### src/rtl/mips_ctrl_pkg.sv
// ---------------------------------------------------------------------------
// mips_ctrl_pkg
//   Shared types and encodings for the multi-cycle MIPS control FSM:
//   state_t (4-bit FSM state), opcode/funct constants, ALU operation codes,
//   ALU B-operand select codes and pc-source select codes, plus the
//   DECODE-state dispatch helper.
// ---------------------------------------------------------------------------
package mips_ctrl_pkg;

   typedef enum logic [3:0] {
      FETCH  = 4'd0,
      DECODE = 4'd1,
      MEMADR = 4'd2,
      MEMRD  = 4'd3,
      MEMWB  = 4'd4,
      MEMWR  = 4'd5,
      EXEC   = 4'd6,
      ALUWB  = 4'd7,
      BRANCH = 4'd8,
      ADDIEX = 4'd9,
      ADDIWB = 4'd10,
      JUMP   = 4'd11,
      HALT   = 4'd12
   } state_t;

   // Opcodes (IR[31:26])
   localparam logic [5:0] OP_RTYPE = 6'b000000;
   localparam logic [5:0] OP_LW    = 6'b100011;
   localparam logic [5:0] OP_SW    = 6'b101011;
   localparam logic [5:0] OP_BEQ   = 6'b000100;
   localparam logic [5:0] OP_ADDI  = 6'b001000;
   localparam logic [5:0] OP_J     = 6'b000010;

   // R-type function codes (IR[5:0])
   localparam logic [5:0] FN_ADD = 6'b100000;
   localparam logic [5:0] FN_SUB = 6'b100010;
   localparam logic [5:0] FN_AND = 6'b100100;
   localparam logic [5:0] FN_OR  = 6'b100101;
   localparam logic [5:0] FN_SLT = 6'b101010;

   // ALU operations
   localparam logic [2:0] ALU_AND = 3'b000;
   localparam logic [2:0] ALU_OR  = 3'b001;
   localparam logic [2:0] ALU_ADD = 3'b010;
   localparam logic [2:0] ALU_SUB = 3'b110;
   localparam logic [2:0] ALU_SLT = 3'b111;

   // ALU B-operand select
   localparam logic [1:0] SRCB_B       = 2'b00;
   localparam logic [1:0] SRCB_FOUR    = 2'b01;
   localparam logic [1:0] SRCB_IMM     = 2'b10;
   localparam logic [1:0] SRCB_IMM_SH2 = 2'b11;

   // pc source select
   localparam logic [1:0] PCSRC_ALU    = 2'b00;
   localparam logic [1:0] PCSRC_ALUOUT = 2'b01;
   localparam logic [1:0] PCSRC_JUMP   = 2'b10;

   // DECODE dispatch: unknown opcodes either park the core in HALT or are
   // skipped like a NOP, depending on halt_illeg.
   function automatic state_t decode_next(input logic [5:0] op, input bit halt_illeg);
      case (op)
         OP_RTYPE:     return EXEC;
         OP_LW, OP_SW: return MEMADR;
         OP_BEQ:       return BRANCH;
         OP_ADDI:      return ADDIEX;
         OP_J:         return JUMP;
         default:      return halt_illeg ? HALT : FETCH;
      endcase
   endfunction

endpackage

### src/rtl/mips_alu_dec.sv
// ---------------------------------------------------------------------------
// mips_alu_dec
//   Combinational ALU-operation decoder for the multi-cycle controller.
//   Ports:
//     state   in  state_t    current controller state
//     funct   in  [OPW-1:0]  IR[5:0], only meaningful in EXEC
//     alu_ctl out [2:0]      ALU operation code
//   Every state that is not EXEC or BRANCH uses add (pc+4, branch target,
//   effective address, addi), so add is the default.
// ---------------------------------------------------------------------------
module mips_alu_dec
   import mips_ctrl_pkg::*;
#(
   parameter int OPW = 6
)(
   input  state_t         state,
   input  logic [OPW-1:0] funct,
   output logic [2:0]     alu_ctl
);

   always_comb begin
      alu_ctl = ALU_ADD;
      case (state)
         EXEC: begin
            case (funct)
               FN_ADD:  alu_ctl = ALU_ADD;
               FN_SUB:  alu_ctl = ALU_SUB;
               FN_AND:  alu_ctl = ALU_AND;
               FN_OR:   alu_ctl = ALU_OR;
               FN_SLT:  alu_ctl = ALU_SLT;
               default: alu_ctl = ALU_ADD;
            endcase
         end
         BRANCH:  alu_ctl = ALU_SUB;
         default: alu_ctl = ALU_ADD;
      endcase
   end

endmodule

### src/rtl/mips_mc_ctrl.sv
// ---------------------------------------------------------------------------
// mips_mc_ctrl
//   Multi-cycle control FSM for the MIPS core. Sequences the shared datapath
//   (pc, single memory port, IR, register file, ALU) through FETCH / DECODE /
//   EXEC / MEM / WB steps and stalls on memory wait states.
//   Ports:
//     clk, rst              clock (rising edge), async active-high reset
//     opcode, funct         IR[31:26], IR[5:0]
//     zero                  ALU zero flag (consumed by the datapath pc enable)
//     mem_ready             memory access completes in the cycle it is 1
//     pc_write, pc_write_cond, iord, mem_read, mem_write, ir_write,
//     mem_to_reg, reg_dst, reg_write, alu_src_a, alu_src_b, alu_ctl,
//     pc_source             datapath controls (Moore, mem_ready-gated in
//                           FETCH and MEMWR)
//     retire                one-cycle pulse when an instruction completes
//     halted                set while parked in HALT
// ---------------------------------------------------------------------------
module mips_mc_ctrl
   import mips_ctrl_pkg::*;
#(
   parameter int OPW        = 6,
   parameter bit HALT_ILLEG = 1'b1
)(
   input  logic           clk,
   input  logic           rst,
   input  logic [OPW-1:0] opcode,
   input  logic [OPW-1:0] funct,
   input  logic           zero,
   input  logic           mem_ready,
   output logic           pc_write,
   output logic           pc_write_cond,
   output logic           iord,
   output logic           mem_read,
   output logic           mem_write,
   output logic           ir_write,
   output logic           mem_to_reg,
   output logic           reg_dst,
   output logic           reg_write,
   output logic           alu_src_a,
   output logic [1:0]     alu_src_b,
   output logic [2:0]     alu_ctl,
   output logic [1:0]     pc_source,
   output logic           retire,
   output logic           halted
);

   state_t state_q, state_d;

   // The branch decision (pc_write_cond & zero) is made in the datapath;
   // zero is part of this interface only so both sides share one port list.
   logic unused_zero;
   assign unused_zero = zero;

   // ------------------------------------------------------------------
   // State register
   // ------------------------------------------------------------------
   always_ff @(posedge clk or posedge rst) begin
      if (rst) begin
         state_q <= FETCH;
      end else begin
         state_q <= state_d;
      end
   end

   // ------------------------------------------------------------------
   // Next-state logic
   // ------------------------------------------------------------------
   always_comb begin
      state_d = state_q;
      case (state_q)
         FETCH:   state_d = mem_ready ? DECODE : FETCH;
         DECODE:  state_d = decode_next(opcode, HALT_ILLEG);
         MEMADR:  state_d = (opcode == OP_LW) ? MEMRD : MEMWR;
         MEMRD:   state_d = mem_ready ? MEMWB : MEMRD;
         MEMWB:   state_d = FETCH;
         MEMWR:   state_d = mem_ready ? FETCH : MEMWR;
         EXEC:    state_d = ALUWB;
         ALUWB:   state_d = FETCH;
         BRANCH:  state_d = FETCH;
         ADDIEX:  state_d = ADDIWB;
         ADDIWB:  state_d = FETCH;
         JUMP:    state_d = FETCH;
         HALT:    state_d = HALT;
         // Unused encodings recover to a clean instruction boundary.
         default: state_d = FETCH;
      endcase
   end

   // ------------------------------------------------------------------
   // Output decode
   // ------------------------------------------------------------------
   mips_alu_dec #(
      .OPW     (OPW)
   ) u_alu_dec (
      .state   (state_q),
      .funct   (funct),
      .alu_ctl (alu_ctl)
   );

   always_comb begin
      pc_write      = 1'b0;
      pc_write_cond = 1'b0;
      iord          = 1'b0;
      mem_read      = 1'b0;
      mem_write     = 1'b0;
      ir_write      = 1'b0;
      mem_to_reg    = 1'b0;
      reg_dst       = 1'b0;
      reg_write     = 1'b0;
      alu_src_a     = 1'b0;
      alu_src_b     = SRCB_B;
      pc_source     = PCSRC_ALU;
      retire        = 1'b0;
      halted        = 1'b0;

      case (state_q)
         FETCH: begin
            // pc+4 is computed every FETCH cycle, but pc and IR only load
            // on the cycle the memory actually returns the instruction.
            mem_read  = 1'b1;
            iord      = 1'b0;
            alu_src_a = 1'b0;
            alu_src_b = SRCB_FOUR;
            pc_source = PCSRC_ALU;
            ir_write  = mem_ready;
            pc_write  = mem_ready;
         end
         DECODE: begin
            // Branch target precompute: pc + (imm << 2).
            alu_src_a = 1'b0;
            alu_src_b = SRCB_IMM_SH2;
         end
         MEMADR: begin
            alu_src_a = 1'b1;
            alu_src_b = SRCB_IMM;
         end
         MEMRD: begin
            mem_read = 1'b1;
            iord     = 1'b1;
         end
         MEMWB: begin
            reg_write  = 1'b1;
            mem_to_reg = 1'b1;
            reg_dst    = 1'b0;
            retire     = 1'b1;
         end
         MEMWR: begin
            mem_write = 1'b1;
            iord      = 1'b1;
            retire    = mem_ready;
         end
         EXEC: begin
            alu_src_a = 1'b1;
            alu_src_b = SRCB_B;
         end
         ALUWB: begin
            reg_write  = 1'b1;
            reg_dst    = 1'b1;
            mem_to_reg = 1'b0;
            retire     = 1'b1;
         end
         BRANCH: begin
            alu_src_a     = 1'b1;
            alu_src_b     = SRCB_B;
            pc_write_cond = 1'b1;
            pc_source     = PCSRC_ALUOUT;
            retire        = 1'b1;
         end
         ADDIEX: begin
            alu_src_a = 1'b1;
            alu_src_b = SRCB_IMM;
         end
         ADDIWB: begin
            reg_write  = 1'b1;
            reg_dst    = 1'b0;
            mem_to_reg = 1'b0;
            retire     = 1'b1;
         end
         JUMP: begin
            pc_write  = 1'b1;
            pc_source = PCSRC_JUMP;
            retire    = 1'b1;
         end
         HALT: begin
            halted = 1'b1;
         end
         default: begin
         end
      endcase

      // Architectural state must not change while reset is held, even in
      // the cycle reset rises mid-access (e.g. an aborted store).
      if (rst) begin
         pc_write  = 1'b0;
         ir_write  = 1'b0;
         reg_write = 1'b0;
         mem_write = 1'b0;
         retire    = 1'b0;
      end
   end

endmodule

### config.mk
export PLATFORM = ihp-sg13g2
export DESIGN_NAME = mips_mc_ctrl
export DESIGN_NICKNAME = d
export VERILOG_FILES = /design/src/rtl/mips_ctrl_pkg.sv /design/src/rtl/mips_alu_dec.sv /design/src/rtl/mips_mc_ctrl.sv
export SDC_FILE = /design/constraint.sdc
export NUM_CORES = 1
export LEC_CHECK = 0
export ABC_AREA = 1
export BUFFER_PORTS_ARGS = -buffer_cell sg13g2_buf_2
export CAP_MARGIN = 5
export CORE_AREA = 20 20 83 86
export CTS_CLUSTER_SIZE = 6
export DETAILED_ROUTE_END_ITERATION = 16
export DIE_AREA = 0 0 103 106
export GPL_ROUTABILITY_DRIVEN = 0
export PLACE_DENSITY = 0.59
export SYNTH_ARGS = -nofsm -noshare
export SYNTH_HDL_FRONTEND = slang
export SYNTH_SLANG_ARGS = --single-unit
export TNS_END_PERCENT = 100
### constraint.sdc
create_clock -name clk -period 1.66 [get_ports clk]
set_input_delay 0.083 -clock clk [delete_from_list [all_inputs] [get_ports clk]]
set_output_delay 0.083 -clock clk [all_outputs]
set_load 0.01 [all_outputs]
==> metrics.md, run 1 <==
| Metric | Value |
|---|---|
| Diodes inserted | 0 |
| Post-synthesis cell type count | 19 |
| Mapped Nets | 124 |
| Setup Viol. Count Final | 0 |
| Synth Warn # | 1 |
| Fin crit period | 1.06 ns |
| Max-cap violations | 0 |
| Total iterations of the first detailed-routing run | 4 |
| Synth top area share | 18.9% |
| # port buffers | 33 |
| Type of destination of the critical path | primary output |
| CP Class | reg2out |
| Post-route ant nets | 0 |
| Gate Count Post-Synth | 108 |
| WL per Instance | 18.8 µm |
| Nets | 161 |
| Flops & latches, synth | 4 |
| Drt total wl | 2690 µm |
| Design Power | 0.638 mW |
| Die X | 103 µm |
| Max reg flops | 4 |
| Place WS | 0.733 ns |
| Core area | 0.00377 mm² |
| CP Max Fanout | 4 |
| Residual DRC | 0 |
| Vias in the first global route | 739 |
| Routed wl Metal3 | 1000 µm |
| CTS hold repair buffers | 0 |
| CTS max path bufs | 2 |
| Initial antenna violation count | 0 |
| Worst Hold Class | in2reg |
| Fmax | 943 MHz |
| Setup ws final | 0.600 ns |
| Final period utilization | 63.9% |
| Std-Cell Rows | 16 |
| Cell Pwr Density | 470 mW/mm² |
| Vias | 700 |
| Synth-to-layout area growth | 30.8% |
| Detailed Route Iter0 Violations | 22 |
| Clock H-tree levels | 1 |
| Ports | 35 |
| Peak supply drop | 7350 µV |
| Design area | 0.00136 mm² |
| Final Hold Viols | 0 |
| Status | completed |
| Cells resized by post-CTS repair | 0 |
| Via density | 4.90 |
| Register area share after synthesis | 18.9% |
| Critical Path RT | 1.58 ns |
| GRT Total Usage | 3.60% |
| Worst skew pair latency | 0.14 ns |
| Syn avg cell area | 9.61 µm² |
| Largest register by flop count | state_q |
| Dpl hpwl | 2410 µm |
| Fraction of layout cells with a size suffix above 1 | 32.9% |
| Startpoint types | flop |
| Layout fillers | 272 |
| TAP cells | 0 |
| Placed cell areas | 0.00133 mm² |
| Clk_skew | 0.00295 ns |
| TNS Setup | 0 ns |
| Worst slew pin tran | 0.169 ns |
| Post-synth top area cell | dfrbpq_1 |
| Most common flop cell mapped by yosys | dfrbpq_1 |
| Largest net degree at the start of global routing | 7 |
| GRT overflow | 0 |
| CTS root buffer | buf_2 |
| Top cells by area, synth | dfrbpq_1 (19%), nor2_1 (16%), nand2_1 (13%) |
| Critical path startpoint | state_q[3] |
| Die H | 106 µm |
| Max-fanout violation count | 0 |
| Max Slew Vio Count | 0 |
| Die area | 0.0109 mm² |
| CTS sink count | 4 |
| Post-Synthesis Cell Area | 0.00104 mm² |
| Top post-synthesis cells by count | nor2_1 (23), nand2_1 (19), inv_1 (16) |
| CTS buffer count | 3 |
| Initial Util | 27.5% |
| Hold Crit Start | mem_ready |
| CTS tree | done |
| Top Registers | state_q (4) |
| R2R Path Start | state_q[1] |
| WP data arrival | 0.98 ns |
| Wl on Metal2 | 1680 µm |
| First-pass GRT wire length | 4380 µm |
| Clock transition at the registers of the reported paths | 0.03 ns |
| Max transition margin | 93.2% |
| Postcts setup bufs | 0 |
| LEAKAGE | 154 nW |
| RSZ-0062 raised after global routing | false |
| Metal4 WL | 5 µm |
| Most frequent cell after synthesis | nor2_1 |
[worst max-delay path, cell delays in order, from the launching register on]
cell,delay [ns]
dfrbpq_1,0.23
inv_4,0.05
nor2_1,0.14
inv_1,0.08
nor2_1,0.15
nor2_1,0.07
nand2_1,0.04
buf_2,0.09
[cells by family (layout without fill, tap and decap cells)]
| logic type | count (synthesis) | count (layout) | synth area share (%) |
|---|---|---|---|
| AOI/OAI and AO/OA | 13 | 13 | 11.7 |
| xor gates and xnor gates | 1 | 1 | 1.40 |
| buffers and inverters | 22 | 57 | 14.0 |
| DFF | 4 | 4 | 18.9 |
| and+or+nand+nor | 68 | 68 | 54.0 |
[per-layer routing]
metal,share of wire [%],vias up,global-route usage (%)
Metal1,-,407,-
Metal5,0,-,0
Metal4,0.19,0,0
Metal2,63,291,10.7
Metal3,37,2,4.67
[power breakdown]
part	internal [mW]	switching, mW
clock	0.0352	0.0237
combinational	0.150	0.221
sequential	0.180	0.0287
[placed cells by master, fill, tap and decap left out, drive strengths merged]
| cell | Yosys | layout |
|---|---|---|
| nor3 | 5 | 5 |
| nand4 | 1 | 1 |
| nand2b | 3 | 3 |
| buf | 1 | 36 |
| a21o | 1 | 1 |
| nor2b | 1 | 1 |
| inv | 21 | 21 |
| nor2 | 25 | 25 |
| a21oi | 8 | 8 |
| o21ai | 4 | 4 |
| nand3b | 2 | 2 |
| nand2 | 23 | 23 |
| dfrbpq | 4 | 4 |
| nand3 | 8 | 8 |
| xor2 | 1 | 1 |
[area by class of cell]
cell class / instances / area (µm²) / share of cell area (%)
clock buffers: 3 / 27.2 / 2.01
multi-input cells: 82 / 697 / 51.3
flip-flops and latches: 4 / 196 / 14.4
repair buffers: 33 / 299 / 22.1
inverters: 21 / 138 / 10.2
[worst paths after layout]
check	slack (ns)	endpoint	cells past startpoint
min in group asynchronous	0.25	state_q[0]	2
max in group asynchronous	1.39	state_q[3]	2
worst min register to register	0.55	state_q[3]	6
worst min-delay path	0.23	state_q[0]	4
worst max register to register	0.79	state_q[0]	5
worst max-delay path	0.60	alu_src_a	7
[through the flow]
stage / instances / hold slack (ns) / utilization, %
3_3_place_gp: 140 / 0.366 / 35.2
5_1_grt: 143 / 0.256 / 36.0
6_report: 143 / 0.229 / 36.0
3_5_place_dp: 140 / 0.366 / 35.2
4_1_cts: 143 / 0.221 / 36.0
2_1_floorplan: 108 / 0.201 / -
Power figures use the tool's default switching activity.
==> inputs of run 2 (changes only) <==
Clock period 1.66 ns to 1.1 ns, I/O delays scaled along.
==> metrics.md, run 2 (same netlist as run 1, synthesis figures left out) <==
| Metric | Value |
|---|---|
| Max reg flops | 4 (unchanged) |
| Via density | 4.98 (was 4.90) |
| Design area | 0.00136 mm² (about the same) |
| Reg area | 196 µm² (unchanged) |
| Clock H-tree levels | 1 (unchanged) |
| Worst hold margin | 0.192 ns (was 0.229 ns) |
| Most frequent cells in the layout | buf_2 (36), nor2_1 (22), nand2_1 (19), inv_1 (16) (was buf_2 (36), nor2_1 (23), nand2_1 (19), inv_1 (16)) |
| Type of destination of the critical path | primary output (unchanged) |
| RSZ-0062 raised after global routing | false (unchanged) |
| Post-route ant nets | 0 (unchanged) |
| WP data arrival | 0.97 ns (was 0.98 ns) |
| CP Depth | 7 (unchanged) |
| Fraction of layout cells with a size suffix above 1 | 33.6% (was 32.9%) |
| Max-cap violations | 0 (unchanged) |
| Layout fillers | 271 (was 272) |
| Worst reg-to-reg path cell count | 5 (unchanged) |
| GRT overflow | 0 (unchanged) |
| Clock transition at the registers of the reported paths | 0.03 ns (about the same) |
| Fmax | 977 MHz |
| Nets | 161 (unchanged) |
| CTS root buffer | buf_2 (unchanged) |
| Setup Viol. Count Final | 0 (unchanged) |
| Vias | 712 (was 700) |
| Placed cell areas | 0.00133 mm² (unchanged) |
| Fin crit period | 1.02 ns |
| Vias in the first global route | 772 (was 739) |
| Most common cell after layout, fill and taps aside | buf_2 (unchanged) |
| Crit path max-delay family | simple AND/OR/NAND/NOR gates (unchanged) |
| Detailed Route Iter0 Violations | 24 (was 22) |
| CTS max path bufs | 2 (unchanged) |
| Max Slew Vio Count | 0 (unchanged) |
| Worst Hold Class | in2reg (unchanged) |
| Largest net degree at the start of global routing | 7 (unchanged) |
| CTS buffer count | 3 (unchanged) |
| Ports | 35 (unchanged) |
| First-pass GRT wire length | 4520 µm (was 4380 µm) |
| Status | completed (unchanged) |
| Cells resized by post-CTS repair | 0 (unchanged) |
| Diodes inserted | 0 (unchanged) |
| Synth-to-layout area growth | 31.1% (was 30.8%) |
| Peak supply drop | 13200 µV (was 7350 µV) |
| Largest register by flop count | state_q (unchanged) |
| Total iterations of the first detailed-routing run | 4 (unchanged) |
| Die area | 0.0109 mm² (unchanged) |
| # port buffers | 33 (unchanged) |
| Setup ws final | 0.0763 ns (was 0.600 ns) |
| Final period utilization | 93.1% |
| Design Power | 0.974 mW (was 0.638 mW) |
| Postcts setup bufs | 0 (unchanged) |
| CP max stage delay | 0.23 ns (about the same) |
| Startpoint types | flop (unchanged) |
| LEAKAGE | 154 nW (about the same) |
| CP Class | reg2out (unchanged) |
| CP Max Fanout | 4 (unchanged) |
| WL per Instance | 19.3 µm (was 18.8 µm) |
| Initial antenna violation count | 0 (unchanged) |
| Dpl hpwl | 2410 µm (about the same) |
| Top Registers | state_q (4) (unchanged) |
| Final Hold Viols | 0 (unchanged) |
| Die X | 103 µm (unchanged) |
| Critical-path cell list | inv_4 > nor2_2 > nand2_2 > inv_4 > nand3b_1 > o21ai_1 > buf_2 (was inv_4 > nor2_1 > inv_1 > nor2_1 > nor2_1 > nand2_1 > buf_2) |
| Clk_skew | 0.00436 ns (was 0.00295 ns) |
| GRT Total Usage | 3.70% (was 3.60%) |
| Cell Pwr Density | 716 mW/mm² (was 470 mW/mm²) |
| CTS hold repair buffers | 0 (unchanged) |
| Crit path buf inv count | 3 (unchanged) |
| Critical Path RT | 1.04 ns (was 1.58 ns) |
| Max transition margin | 93.3% (was 93.2%) |
| Hold path cells | 4 (unchanged) |
| # placed instances | 140 (unchanged) |
| Critical path's slowest cell | dfrbpq_1 (unchanged) |
| Non-filler cells, final | 143 (unchanged) |
| Max-fanout violation count | 0 (unchanged) |
| Place WS | 0.219 ns (was 0.733 ns) |
| Core area | 0.00377 mm² (unchanged) |
| TNS Setup | 0 ns (unchanged) |
| Die H | 106 µm (unchanged) |
| Most used cell, CP | inv_4 (was nor2_1) |
| TAP cells | 0 (unchanged) |
| Worst slew pin tran | 0.167 ns (was 0.169 ns) |
| Std-Cell Rows | 16 (unchanged) |
| Initial Util | 27.5% (unchanged) |
| Layout Utilization | 36.1% (was 36.0%) |
| Drt total wl | 2760 µm (was 2690 µm) |
| Residual DRC | 0 (unchanged) |
| Worst skew pair latency | 0.14 ns (about the same) |
| CTS tree | done (unchanged) |
| CTS sink count | 4 (unchanged) |
| Multi-input logic area | 700 µm² (was 697 µm²) |
[run 2: cell types whose count changed in the layout (fill, tap and decap cells not counted)]
cell	before	now
nor2_1	23	22
nor2_2	2	3
[run 2: where the power goes]
group          internal (mW)  switching (mW)  total (mW)
sequential             0.272          0.0440       0.316
combinational          0.227           0.340       0.567
clock                 0.0532          0.0383      0.0916
[run 2: area by class of cell]
cell class	instances	area share (%)
Multi-Input combinational cell	82	51.5
Clock buffer	3	2.00
Inverter	21	10.1
Sequential cell	4	14.4
Timing Repair Buffer	33	22.0
[run 2: per-layer routing]
metal | wire length, µm | global-route usage (%) | up-vias
Metal5 | 0 | 0 | -
Metal4 | 8 | 0 | 0
Metal3 | 1030 | 4.94 | 6
Metal2 | 1720 | 10.8 | 300
Metal1 | - | - | 406
[run 2: final timing paths]
kind	from	to	slack, ns
max in group asynchronous	rst	state_q[3]	0.85
hold reg to reg	state_q[0]	state_q[0]	0.56
setup reg to reg	state_q[1]	state_q[0]	0.21
min in group asynchronous	rst	state_q[1]	0.22
setup / recovery	state_q[1]	alu_ctl[0]	0.08
hold / removal	mem_ready	state_q[1]	0.19
[run 2: worst reg2reg max path, stage by stage (launching register included)]
cell and delay (ns):
dfrbpq_1 0.23, nand2_1 0.19, nand2b_1 0.16, o21ai_1 0.11
nor2_1 0.05, nand2_1 0.03
